### src/rtl/rv_regfile_pkg.sv
// Shared types and constants for the register-file access controller.
package rv_regfile_pkg;

   typedef enum logic [1:0] {
      EMPTY = 2'd0,
      FRESH = 2'd1,
      HELD  = 2'd2
   } state_e;

   typedef enum logic [1:0] {
      SRC_MEM  = 2'd0,
      SRC_BYP  = 2'd1,
      SRC_ZERO = 2'd2
   } src_e;

   localparam int unsigned RV_X0 = 0;

   // Index width that stays at least one bit for a single-entry file.
   function automatic int unsigned safe_clog2(input int unsigned n);
      return (n > 1) ? $clog2(n) : 1;
   endfunction

endpackage

### src/rtl/rv_regfile_access_ctrl_rd_slot.sv
// One read port: source select, bypass capture, stall hold and writeback forwarding.
module rv_regfile_rd_slot
   import rv_regfile_pkg::*;
#(
   parameter int unsigned width_p      = 32,
   parameter int unsigned addr_width_p = 5
) (
   input  logic                    clk_i,
   input  logic                    reset_i,
   input  state_e                  state_i,
   input  logic                    acc_i,
   input  logic                    consume_i,
   input  logic [addr_width_p-1:0] addr_i,
   input  logic                    w_v_i,
   input  logic [addr_width_p-1:0] w_addr_i,
   input  logic [width_p-1:0]      w_data_i,
   input  logic [width_p-1:0]      mem_data_i,
   output logic                    mem_v_o,
   output logic [addr_width_p-1:0] mem_addr_o,
   output logic [width_p-1:0]      data_o
);

   src_e                    src_sel;
   src_e                    src_q;
   logic [addr_width_p-1:0] addr_q;
   logic [width_p-1:0]      byp_q;
   logic [width_p-1:0]      hold_q;
   logic [width_p-1:0]      fresh_val;
   logic                    fwd;

   // x0 wins over a collision; a colliding write is taken from the writeback bus.
   always_comb begin
      src_sel = SRC_MEM;
      if (addr_i == addr_width_p'(RV_X0)) begin
         src_sel = SRC_ZERO;
      end else if (w_v_i && (addr_i == w_addr_i)) begin
         src_sel = SRC_BYP;
      end
   end

   assign mem_v_o    = acc_i & (src_sel == SRC_MEM);
   assign mem_addr_o = addr_i;

   always_ff @(posedge clk_i or posedge reset_i) begin
      if (reset_i) begin
         src_q  <= SRC_ZERO;
         addr_q <= '0;
         byp_q  <= '0;
         hold_q <= '0;
      end else begin
         if (acc_i) begin
            src_q  <= src_sel;
            addr_q <= addr_i;
            if (src_sel == SRC_BYP) begin
               byp_q <= w_data_i;
            end
         end
         if ((state_i != EMPTY) && !consume_i) begin
            hold_q <= data_o;
         end
      end
   end

   assign fwd = w_v_i & (addr_q != addr_width_p'(RV_X0)) & (w_addr_i == addr_q);

   always_comb begin
      fresh_val = '0;
      case (src_q)
         SRC_MEM:  fresh_val = mem_data_i;
         SRC_BYP:  fresh_val = byp_q;
         default:  fresh_val = '0;
      endcase
   end

   // A writeback landing while the operand is presented overrides the captured value.
   always_comb begin
      data_o = hold_q;
      if (state_i == FRESH) begin
         data_o = fresh_val;
      end
      if ((state_i != EMPTY) && fwd) begin
         data_o = w_data_i;
      end
   end

endmodule

### src/rtl/rv_regfile_access_ctrl.sv
// Requester-side controller for a 2r1w synchronous register-file RAM.
module rv_regfile_access_ctrl
   import rv_regfile_pkg::*;
#(
   parameter int unsigned width_p       = 32,
   parameter int unsigned els_p         = 32,
   parameter int unsigned addr_width_lp = safe_clog2(els_p)
) (
   input  logic                     clk_i,
   input  logic                     reset_i,
   input  logic                     v_i,
   output logic                     ready_o,
   input  logic [addr_width_lp-1:0] rs1_addr_i,
   input  logic [addr_width_lp-1:0] rs2_addr_i,
   input  logic                     wb_v_i,
   input  logic [addr_width_lp-1:0] wb_addr_i,
   input  logic [width_p-1:0]       wb_data_i,
   output logic                     v_o,
   input  logic                     ready_i,
   output logic [width_p-1:0]       rs1_data_o,
   output logic [width_p-1:0]       rs2_data_o,
   output logic                     mem_w_v_o,
   output logic [addr_width_lp-1:0] mem_w_addr_o,
   output logic [width_p-1:0]       mem_w_data_o,
   output logic                     mem_r0_v_o,
   output logic [addr_width_lp-1:0] mem_r0_addr_o,
   input  logic [width_p-1:0]       mem_r0_data_i,
   output logic                     mem_r1_v_o,
   output logic [addr_width_lp-1:0] mem_r1_addr_o,
   input  logic [width_p-1:0]       mem_r1_data_i
);

   state_e state_q;
   logic   consume;
   logic   acc;

   assign v_o     = (state_q != EMPTY);
   assign consume = v_o & ready_i;
   assign ready_o = ~reset_i & ((state_q == EMPTY) | consume);
   assign acc     = v_i & ready_o;

   always_ff @(posedge clk_i or posedge reset_i) begin
      if (reset_i) begin
         state_q <= EMPTY;
      end else begin
         case (state_q)
            EMPTY: if (acc) state_q <= FRESH;
            FRESH,
            HELD: begin
               if (consume) state_q <= acc ? FRESH : EMPTY;
               else         state_q <= HELD;
            end
            default: state_q <= EMPTY;
         endcase
      end
   end

   // Writes to x0 never reach the RAM.
   assign mem_w_v_o    = wb_v_i & (wb_addr_i != addr_width_lp'(RV_X0));
   assign mem_w_addr_o = wb_addr_i;
   assign mem_w_data_o = wb_data_i;

   rv_regfile_rd_slot #(
      .width_p      (width_p),
      .addr_width_p (addr_width_lp)
   ) u_slot_rs1 (
      .clk_i      (clk_i),
      .reset_i    (reset_i),
      .state_i    (state_q),
      .acc_i      (acc),
      .consume_i  (consume),
      .addr_i     (rs1_addr_i),
      .w_v_i      (mem_w_v_o),
      .w_addr_i   (wb_addr_i),
      .w_data_i   (wb_data_i),
      .mem_data_i (mem_r0_data_i),
      .mem_v_o    (mem_r0_v_o),
      .mem_addr_o (mem_r0_addr_o),
      .data_o     (rs1_data_o)
   );

   rv_regfile_rd_slot #(
      .width_p      (width_p),
      .addr_width_p (addr_width_lp)
   ) u_slot_rs2 (
      .clk_i      (clk_i),
      .reset_i    (reset_i),
      .state_i    (state_q),
      .acc_i      (acc),
      .consume_i  (consume),
      .addr_i     (rs2_addr_i),
      .w_v_i      (mem_w_v_o),
      .w_addr_i   (wb_addr_i),
      .w_data_i   (wb_data_i),
      .mem_data_i (mem_r1_data_i),
      .mem_v_o    (mem_r1_v_o),
      .mem_addr_o (mem_r1_addr_o),
      .data_o     (rs2_data_o)
   );

endmodule

### config.mk
export PLATFORM = asap7
export DESIGN_NAME = rv_regfile_access_ctrl
export DESIGN_NICKNAME = d
export VERILOG_FILES = /design/src/rtl/rv_regfile_pkg.sv /design/src/rtl/rv_regfile_access_ctrl_rd_slot.sv /design/src/rtl/rv_regfile_access_ctrl.sv
export SDC_FILE = /design/constraint.sdc
export NUM_CORES = 1
export LEC_CHECK = 0
export BUFFER_PORTS_ARGS = -buffer_cell BUFx4_ASAP7_75t_R
export CAP_MARGIN = 5
export CORE_ASPECT_RATIO = 2
export CORE_UTILIZATION = 45
export CORNER = TC
export CTS_CLUSTER_SIZE = 14
export DETAILED_ROUTE_END_ITERATION = 16
export PLACE_DENSITY = 0.65
export REMOVE_ABC_BUFFERS = 1
export SYNTH_ARGS = -nofsm -noshare
export SYNTH_HDL_FRONTEND = slang
export SYNTH_SLANG_ARGS = --single-unit
### constraint.sdc
# times in ps, capacitances in fF
create_clock -name clk_i -period 2340 [get_ports clk_i]
set_input_delay 702 -clock clk_i [delete_from_list [all_inputs] [get_ports clk_i]]
set_output_delay 702 -clock clk_i [all_outputs]
set_load 2 [all_outputs]
==> metrics.md, run 1 <==
| Metric | Value |
|---|---|
| Worst setup path class | `in -> out` |
| Worst hold path type | `reg -> reg` |
| TritonCTS Buffers | `17` |
| Inserted Diodes | `0` |
| P&R area growth vs syn | `17.9%` |
| Post-place setup slack | `518 ps` |
| Total track usage | `13.1%` |
| Chip Width | `15.6 um` |
| Clock sink total | `144` |
| R2R Path Start | `state_q[1]` |
| Post-DP HPWL | `2.93 mm` |
| Power per cell area | `1710 mW/mm^2` |
| Critical path, cell by cell | `BUFx4, OR5x2, NAND3x2, NOR3x2, BUFx3, OA21x2, BUFx4` |
| Hold Path Origin | `u_slot_rs2.src_q[1]` |
| CP Max Fanout | `64` |
| Final setup vio count | `0` |
| Worst Tran Pin Value | `between 200 and 300 ps` |
| Final hold viol count | `0` |
| Ys async rst share | `100%` |
| RR Endpoint | `u_slot_rs2.byp_q[7]` |
| Initial DRC count | `385` |
| Worst-path clk slew | `about 13 ps` |
| Number of setup buffers added after CTS | `0` |
| Worst IR drop on VDD | `0.000583 V` |
| RSZ-0062 raised after global routing | `false` |
| CP endpoint kind | `output port` |
| M4 Resource Use GR | `~4.8%` |
| Leakage power | `roughly 140 nW` |
| Final period util | `79.1%` |
| Grt total ovfl | `0` |
| Max Clk Rate | `540 MHz` |
| Crit path to | `rs2_data_o[5]` |
| Final min period | `between 1500 and 2000 ps` |
| Die Footprint | `453 sq um` |
| Row count | `100` |
| CTS max path bufs | `2` |
| IO Port Bufs | `~230` |
| R2r setup slk | `about 1800 ps` |
| Final WL | `5.04 mm` |
| GRT M3 Usage | `a little over a quarter` |
| Yosys warning count | `1` |
| CTS Root Cell | `BUFx8` |
| Post-CTS sizing | `0` |
| Vias/cell | `~8.6` |
| Setup TNS | `0 ps` |
| Status | `finished clean` |
| Crit path launch type | `input pin` |
| CP max-delay cell | `NAND3x2` |
| H-tree Lvls | `4` |
| Top cells by area, synth | `DFFASRHQNx1 33%, OA21x2 11%, BUFx2 7.6%` |
| Die height | `29.1 um` |
| Critical Path RT | `1638 ps` |
| Clock skew | `7.73 ps` |
| Ys flop type | `DFFASRHQNx1` |
| Routing usage on M2 | `30.4%` |
| Synthesized cell area | `between 150 and 200 sq um` |
| Setup ws final | `489 ps` |
| Critical path's largest stage delay | `98 ps` |
| Syn Area/Cell | `0.130 sq um` |
| First-pass GRT wire length | `7.54 mm` |
| Reg2reg path depth | `7` |
| Max-slew violations | `0` |
| Top Ports | `232` |
| Skew-Pair Late Insertion Delay | `81 ps` |
| Post-synthesis sequential area ratio | `33.0%` |
| Share of layout cells above drive strength 1 | `between 30% and 40%` |
| Detailed Routing Iterations Pass 1 | `4` |
| Synth cell count leaders | `173 x BUFx2, 173 x OA21x2, 144 x DFFASRHQNx1` |
| Hold Buf Count CTS | `0` |
| Grt peak-use layer | `M2` |
| Drt wl/cell | `2.96 um` |
| Post-route DRC | `0` |
| Post-synth top area cell | `DFFASRHQNx1` |
| Initial core utilization | `between 40% and 50%` |
| Vias in the first global route | `between 10k and 15k` |
| Worst Setup SP | `wb_addr_i[1]` |
| Synth cell types | `35` |
| CTS tree | `built` |
| Cells after Synth | `1274` |
| Slew headroom | `9.02%` |
| RePlAce Congestion | `roughly 0.57` |
| Top cell by count, worst path | `BUFx4` |
| Vias after detailed routing | `14.7k` |
| Final nets | `roughly 1.6k` |
| #FFs+latches synth | `around 140` |
| Arr. time, crit path | `between 1000 and 1500 ps` |
| Largest net degree at the start of global routing | `92` |
| DRT antenna net count | `0` |
| Top-area cell type share of the netlist area | `33.0%` |
| Core area | `365 sq um` |
| Fillers | `1866` |
| Max Cap Viol | `0` |
## routing by layer
metal | part of all wire, % | wire, um | up-vias
M7 | 0 | 0 | -
M6 | 0 | 0 | 0
M5 | 1.6 | 80 | 0
M4 | 15 | 743 | 82
M3 | 49 | 2470 | 1435
M2 | 35 | 1750 | 8255
M1 | - | - | 4965
## placed cells by master, fill, tap and decap left out, types with 5 or more instances in the layout
cell type and count:
BUFx4 231, OA21x2 173, DFFASRHQNx1 144, TIEHIx1 144
INVx1 105, OR4x1 97, NAND2x1 80, OR5x1 69
AO21x1 67, OA211x2 66, AND4x1 35, NOR2x1 35
AND2x2 35, AO22x1 33, OAI21x1 33, AO221x1 32
AOI221x1 32, BUFx3 22, BUFx16f 16, XOR2x2 11
XNOR2x1 5
## flip-flops by register name, summed over array words and instances (netlist names)
register and flops:
u_slot_rs2.byp_q 32, u_slot_rs1.byp_q 32, u_slot_rs2.addr_q 5, u_slot_rs2.src_q 2, u_slot_rs1.addr_q 5, u_slot_rs1.hold_q 32, u_slot_rs1.src_q 2, u_slot_rs2.hold_q 32
state_q 2
## how the worst min path moves through the flow
stage	endpoint	cells past startpoint	slack (ps)
floorplan	u_slot_rs2.src_q[1]	1	55
global placement	u_slot_rs2.src_q[1]	1	61
global route	u_slot_rs2.src_q[1]	1	64
CTS	u_slot_rs2.src_q[1]	1	60
finish	u_slot_rs2.src_q[1]	1	61
detailed placement	u_slot_rs2.src_q[1]	1	59
## final cells by class
class	count	area [sq um]	area share [%]
Tie cell	144	6.30	3.23
Sequential cell	144	54.6	28.0
Timing Repair Buffer	255	25.8	13.2
Clock buffer	19	5.72	2.93
Clock inverter	13	1.46	0.748
Inverter	106	4.68	2.40
Tap cell	200	5.83	2.99
Multi-Input combinational cell	823	90.6	46.5
## kinds of logic after synthesis
family / count (synthesis) / share of synthesized area, %
compound gates: 442 / 31.0
buf+inv: 306 / 12.2
other cells: 1 / 0.0265
simple gates: 365 / 22.1
flops: 144 / 33.0
xor+xnor: 16 / 1.60
## metrics by stage
step	instances	hold slack, ps	power, W	instance area, sq um	utilization (%)
detailed placement	1672	59.5	0.000241	188	51.5
CTS	1704	60.2	0.000334	195	53.5
finish	1704	61.3	0.000334	195	53.5
floorplan	1217	55.1	0.000197	156	-
global route	1704	63.6	0.000343	195	53.5
global placement	1671	60.9	0.000240	188	51.5
## critical path, delay by kind of cell
| family | cells | cell delay (ps) |
|---|---|---|
| simple gates | 3 | 215 |
| buf+inv | 3 | 130 |
| compound gates | 1 | 48 |
## report_power, final
part | total, W | internal [W] | switching [W]
Sequential | 0.000105 | 0.0000914 | 0.0000134
Combinational | 0.000137 | 0.0000722 | 0.0000647
Clock | 0.0000922 | 0.0000549 | 0.0000373
Total | 0.000334 | 0.000218 | 0.000115
No activity file was read; power rests on OpenSTA's default activity.
==> inputs of run 2 (changes only) <==
Clock period 2340 ps to 1860 ps, I/O delays scaled along.
==> metrics.md, run 2 (synthesis gave the netlist of run 1 again) <==
| Metric | Value |
|---|---|
| Status | `finished clean` |
| Multi-input gate area in the final layout | `90.6 sq um (unchanged)` |
| Vias/cell | `8.66 (about the same)` |
| Vias in the first global route | `13.1k (-0.015%)` |
| Clock skew | `7.58 ps (-0.153 ps)` |
| Hold Buf Count CTS | `0 (unchanged)` |
| Commonest non-fill, non-tap cell in the layout | `BUFx4` |
| Final period util | `between 80% and 90%` |
| CTS tree | `built` |
| Critical Path RT | `1302 ps (-336 ps)` |
| Total track usage | `13.1% (about the same)` |
| Overall Power | `0.000420 W (+26%)` |
| Combinational Power Share | `41.1% (about the same)` |
| Worst setup path class | `in -> out` |
| Worst-path clk slew | `13 ps (about the same)` |
| Clock sink total | `144 (unchanged)` |
| Arr. time, crit path | `993 ps (-155 ps)` |
| Slew headroom | `12.3% (+3.3 points)` |
| Final nets | `1607 (unchanged)` |
| Internal Power | `0.000276 W (+27%)` |
| Core area | `365 sq um (unchanged)` |
| Switching Fraction | `34.1% (-0.48 points)` |
| Crit path launch type | `input pin` |
| FF+latch area | `54.6 sq um (unchanged)` |
| Initial DRC count | `311 (-19%)` |
| CP Max Fanout | `64 (unchanged)` |
| Chip Width | `15.6 um (unchanged)` |
| Final instance area | `195 sq um (-0.12%)` |
| Detailed Routing Iterations Pass 1 | `4 (unchanged)` |
| Row count | `100 (unchanged)` |
| Top Ports | `232 (unchanged)` |
| Drt wl/cell | `2.97 um (+0.18%)` |
| DRT antenna net count | `0 (unchanged)` |
| Worst Tran Pin Value | `281 ps (-10.4 ps)` |
| RePlAce Congestion | `0.573 (about the same)` |
| First-pass GRT wire length | `7.58 mm (+0.48%)` |
| Initial core utilization | `45.4% (unchanged)` |
| Critical path, cell by cell | `BUFx4, OR5x2, NAND3x2, NOR3x2, BUFx3, OA21x2, BUFx4` |
| TritonCTS Buffers | `17 (unchanged)` |
| Inserted Diodes | `0 (unchanged)` |
| Skew-Pair Late Insertion Delay | `81 ps (about the same)` |
| Max-slew violations | `0 (unchanged)` |
| Worst IR drop on VDD | `0.000856 V (+47%)` |
| Final hold viol count | `0 (unchanged)` |
| Max Clk Rate | `645 MHz` |
| H-tree Lvls | `4 (unchanged)` |
| Final min period | `1551 ps` |
| Max Cap Viol | `0 (unchanged)` |
| CTS max path bufs | `2 (unchanged)` |
| Post-DP HPWL | `2.93 mm (+0.22%)` |
| Worst hold path type | `reg -> reg` |
| Top cell by count, worst path | `BUFx4` |
| Post-CTS sizing | `0 (unchanged)` |
| Vias after detailed routing | `14.7k (+0.081%)` |
| Hold_ws | `61.9 ps (+0.642 ps)` |
| Largest net degree at the start of global routing | `92 (unchanged)` |
| P&R area growth vs syn | `17.8%` |
| IO Port Bufs | `231 (unchanged)` |
| Top library cells by usage in the layout, fill and taps aside | `231 x BUFx4, 173 x OA21x2, 144 x DFFASRHQNx1, 144 x TIEHIx1, 105 x INVx1` |
| Share of layout cells above drive strength 1 | `38.6% (unchanged)` |
| Number of setup buffers added after CTS | `0 (unchanged)` |
| Power per cell area | `2160 mW/mm^2 (+26%)` |
| Final setup vio count | `0 (unchanged)` |
| Fillers | `1903 (+2.0%)` |
| Post-route DRC | `0 (unchanged)` |
| Clock Power Share | `27.5% (about the same)` |
| Die height | `29.1 um (unchanged)` |
| CP endpoint kind | `output port` |
| Grt total ovfl | `0 (unchanged)` |
| Critical path's largest stage delay | `96 ps (-2 ps)` |
| Psw | `0.000143 W (+24%)` |
| RSZ-0062 raised after global routing | `false` |
| Placement Cell Area | `188 sq um (unchanged)` |
| Die Footprint | `453 sq um (unchanged)` |
| CTS Root Cell | `BUFx8` |
| Seq pwr share | `31.5% (about the same)` |
| CP max-delay cell | `NAND3x2` |
| Setup TNS | `0 ps (unchanged)` |
| Leakage power | `141 nW (about the same)` |
| Final WL | `5.05 mm (+0.18%)` |
## run 2: cell types whose count changed in the layout (fill, tap and decap cells not counted), sizes merged
cell     previous run  this run
INV               118       117
BUF               274       276
CKINVDC             1         0
## run 2: power groups by stage
stage	logic (W)	clock network (W)	registers, W
final	0.000172	0.000115	0.000132
after global routing	0.000179	0.000119	0.000133
after CTS	0.000171	0.000116	0.000132
after detailed placement	0.000170	0	0.000133
after global placement	0.000169	0	0.000133
after floorplan	0.000116	0	0.000132
## run 2: worst max-delay path: cells and delay by family
family / cells / cell delay [ps]
AOI/OAI and AO/OA: 1 / 47
buffers and inverters: 3 / 130
and+or+nand+nor: 3 / 213
## run 2: per-stage QoR
stage / cells / utilization, % / setup WS [ps]
floorplan: 1217 / - / 125
global placement: 1671 / 51.5 / 325
detailed placement: 1672 / 51.5 / 322
CTS: 1704 / 53.4 / 323
global route: 1704 / 53.4 / 299
finish: 1704 / 53.4 / 309
## run 2: layer usage
| metal | routed length [um] | up-vias | GRT usage [%] |
|---|---|---|---|
| M1 | - | 4965 | - |
| M2 | 1770 | 8304 | 29.7 |
| M3 | 2460 | 1386 | 26.5 |
| M4 | 756 | 94 | 5.63 |
| M5 | 73 | 0 | 2.15 |
| M6 | 0 | 0 | 0 |
| M7 | 0 | - | 0 |
## run 2: final cells by class
type | instances | area share [%]
multi-input cells | 823 | 46.5
flip-flops and latches | 144 | 28.0
repair buffers | 255 | 13.2
tie cells | 144 | 3.24
clock buffers | 21 | 3.08
well taps | 200 | 3.00
inverters | 106 | 2.40
clock inverters | 11 | 0.487
## run 2: path summary, 6_finish.rpt
| check | from | end | slack, ps | cells past startpoint |
|---|---|---|---|---|
| setup / recovery | wb_addr_i[1] | rs2_data_o[13] | 309 | 7 |
| hold reg to reg | u_slot_rs2.src_q[1] | u_slot_rs2.src_q[1] | 62 | 1 |
| max in group asynchronous | reset_i | u_slot_rs2.hold_q[7] | 1160 | 3 |
| hold / removal | u_slot_rs2.src_q[1] | u_slot_rs2.src_q[1] | 62 | 1 |
| min in group asynchronous | reset_i | u_slot_rs2.addr_q[3] | 518 | 2 |
| setup reg to reg | state_q[0] | u_slot_rs1.hold_q[4] | 1326 | 5 |
==> inputs of run 3 (changes only) <==
Settings changed: PLACE_DENSITY 0.65 to 0.67.
Clock period 1860 ps to 1330 ps, I/O delays scaled along.
==> metrics.md, run 3 (synthesis gave the netlist of run 1 again) <==
| Metric | Value |
|---|---|
| Status | `finished, violations left` |
| Failing checks | `max-slew violations` |
| CP endpoint kind | `output port` |
| Die Footprint | `453 sq um (unchanged)` |
| Total track usage | `12.8% (-0.28 points)` |
| TritonCTS Buffers | `17 (unchanged)` |
| Final WL | `4.94 mm (-2.3%)` |
| CTS Root Cell | `BUFx8` |
| Final setup vio count | `0 (unchanged)` |
| WHS Path Cells | `1 (unchanged)` |
| Grt total ovfl | `0 (unchanged)` |
| R2r setup slk | `831 ps (-495 ps)` |
| Inserted Diodes | `0 (unchanged)` |
| IO Port Bufs | `231 (unchanged)` |
| Max Cap Viol | `0 (unchanged)` |
| Initial core utilization | `45.4% (unchanged)` |
| Final min period | `1137 ps` |
| DRT antenna net count | `0 (unchanged)` |
| Vias in the first global route | `12.7k (-2.7%)` |
| Post-DP HPWL | `3.00 mm (+2.4%)` |
| Vias after detailed routing | `14.6k (-0.81%)` |
| Die height | `29.1 um (unchanged)` |
| CTS max path bufs | `2 (unchanged)` |
| H-tree Lvls | `4 (unchanged)` |
| Leakage power | `142 nW (+0.34%)` |
| Share of layout cells above drive strength 1 | `38.7% (+0.082 points)` |
| Clock sink total | `144 (unchanged)` |
| Worst-path clk slew | `13 ps (about the same)` |
| Largest net degree at the start of global routing | `140 (+52%)` |
| Worst Tran Pin Value | `332 ps (+51.2 ps)` |
| Final hold viol count | `0 (unchanged)` |
| Power per cell area | `2980 mW/mm^2 (+38%)` |
| First-pass GRT wire length | `7.44 mm (-1.8%)` |
| Final period util | `85.5%` |
| P&R area growth vs syn | `17.9% (about the same)` |
| Slew headroom | `-3.72% (-16 points)` |
| Drt wl/cell | `2.89 um (-2.4%)` |
| Detailed Routing Iterations Pass 1 | `4 (unchanged)` |
| Max Clk Rate | `around 880 MHz` |
| RePlAce Congestion | `0.609 (+6.1%)` |
| Max-slew violations | `32 (+32)` |
| Crit path launch type | `input pin` |
| Setup TNS | `0 ps (unchanged)` |
| Clock skew | `6.33 ps (-1.25 ps)` |
| Commonest non-fill, non-tap cell in the layout | `BUFx4` |
| Number of setup buffers added after CTS | `0 (unchanged)` |
| Core area | `365 sq um (unchanged)` |
| Hold Buf Count CTS | `0 (unchanged)` |
| CTS tree | `built` |
| Skew-Pair Late Insertion Delay | `79 ps (-2 ps)` |
| Reg2reg path depth | `6 (+1)` |
| Worst setup path class | `in -> out` |
| Vias/cell | `8.58 (-0.93%)` |
| Top library cells by usage in the layout, fill and taps aside | `231 x BUFx4, 173 x OA21x2, 144 x DFFASRHQNx1, 144 x TIEHIx1, 105 x INVx1` |
| Arr. time, crit path | `738 ps (-256 ps)` |
| Critical Path RT | `931 ps (-371 ps)` |
| Top Ports | `232 (unchanged)` |
| Worst hold path type | `reg -> reg` |
| Placed insts | `1674 (+0.12%)` |
| Chip Width | `15.6 um (unchanged)` |
| Post-Layout Cell Count | `1706 (+0.12%)` |
| Initial DRC count | `410 (+32%)` |
| RSZ-0062 raised after global routing | `false` |
| Worst IR drop on VDD | `0.00122 V (+43%)` |
| Final core utilization | `53.5% (about the same)` |
| CP Max Fanout | `33 (-48%)` |
| Final nets | `1609 (+0.12%)` |
| Post-route DRC | `0 (unchanged)` |
| Post-CTS sizing | `0 (unchanged)` |
| Row count | `100 (unchanged)` |
## run 3: changes by cell type in the layout (fill, tap and decap cells not counted)
cell    previous run  this run
INVx5              3         2
BUFx8              1         3
INVx3              4         7
BUFx2              1         0
BUFx10             3         2
## run 3: layout make-up
cell class,instances,area [sq um]
well taps,200,5.83
tie cells,144,6.30
repair buffers,257,26.2
multi-input cells,823,90.6
inverters,106,4.68
clock buffers,19,5.66
fillers,1924,170
flip-flops and latches,144,54.6
clock inverters,13,1.06
## run 3: final timing paths
kind	startpoint	to
worst min register to register	u_slot_rs2.src_q[1]	u_slot_rs2.src_q[1]
worst max register to register	state_q[1]	u_slot_rs1.hold_q[4]
max in group asynchronous	reset_i	u_slot_rs1.byp_q[24]
worst min-delay path	u_slot_rs2.src_q[1]	u_slot_rs2.src_q[1]
worst max-delay path	wb_addr_i[1]	rs1_data_o[0]
min in group asynchronous	reset_i	u_slot_rs2.hold_q[28]
## run 3: where the power goes
| group | total, W | leakage (nW) | switching (W) | internal [W] |
|---|---|---|---|---|
| Sequential | 0.000185 | 24.9 | 0.0000238 | 0.000161 |
| Clock | 0.000155 | 10.1 | 0.0000615 | 0.0000939 |
| Combinational | 0.000241 | 107 | 0.000113 | 0.000128 |
## run 3: through the flow
step                area, sq um  setup slack (ps)  power (W)  hold slack [ps]
finish                      195               193   0.000581             57.5
CTS                         195               203   0.000580             56.9
global route                195               189   0.000598             59.7
detailed placement          188               204   0.000424             57.1
floorplan                   156             -87.4   0.000347             55.1
global placement            188               206   0.000421             56.7
## run 3: metal layers
metal | vias to the layer above | wire length [um] | track usage (%)
M1 | 4968 | - | -
M2 | 8239 | 1810 | 30.7
M3 | 1350 | 2370 | 25.3
M4 | 72 | 689 | 4.66
M5 | 0 | 67 | 2.00
M6 | 0 | 0 | 0
M7 | - | 0 | 0
## run 3: worst max-delay path, cell delays in order
cell and delay (ps):
BUFx4 30, OR5x2 70, AND5x1 32, BUFx3 43
AND3x1 33, BUFx3 46, OA21x2 38, BUFx4 27
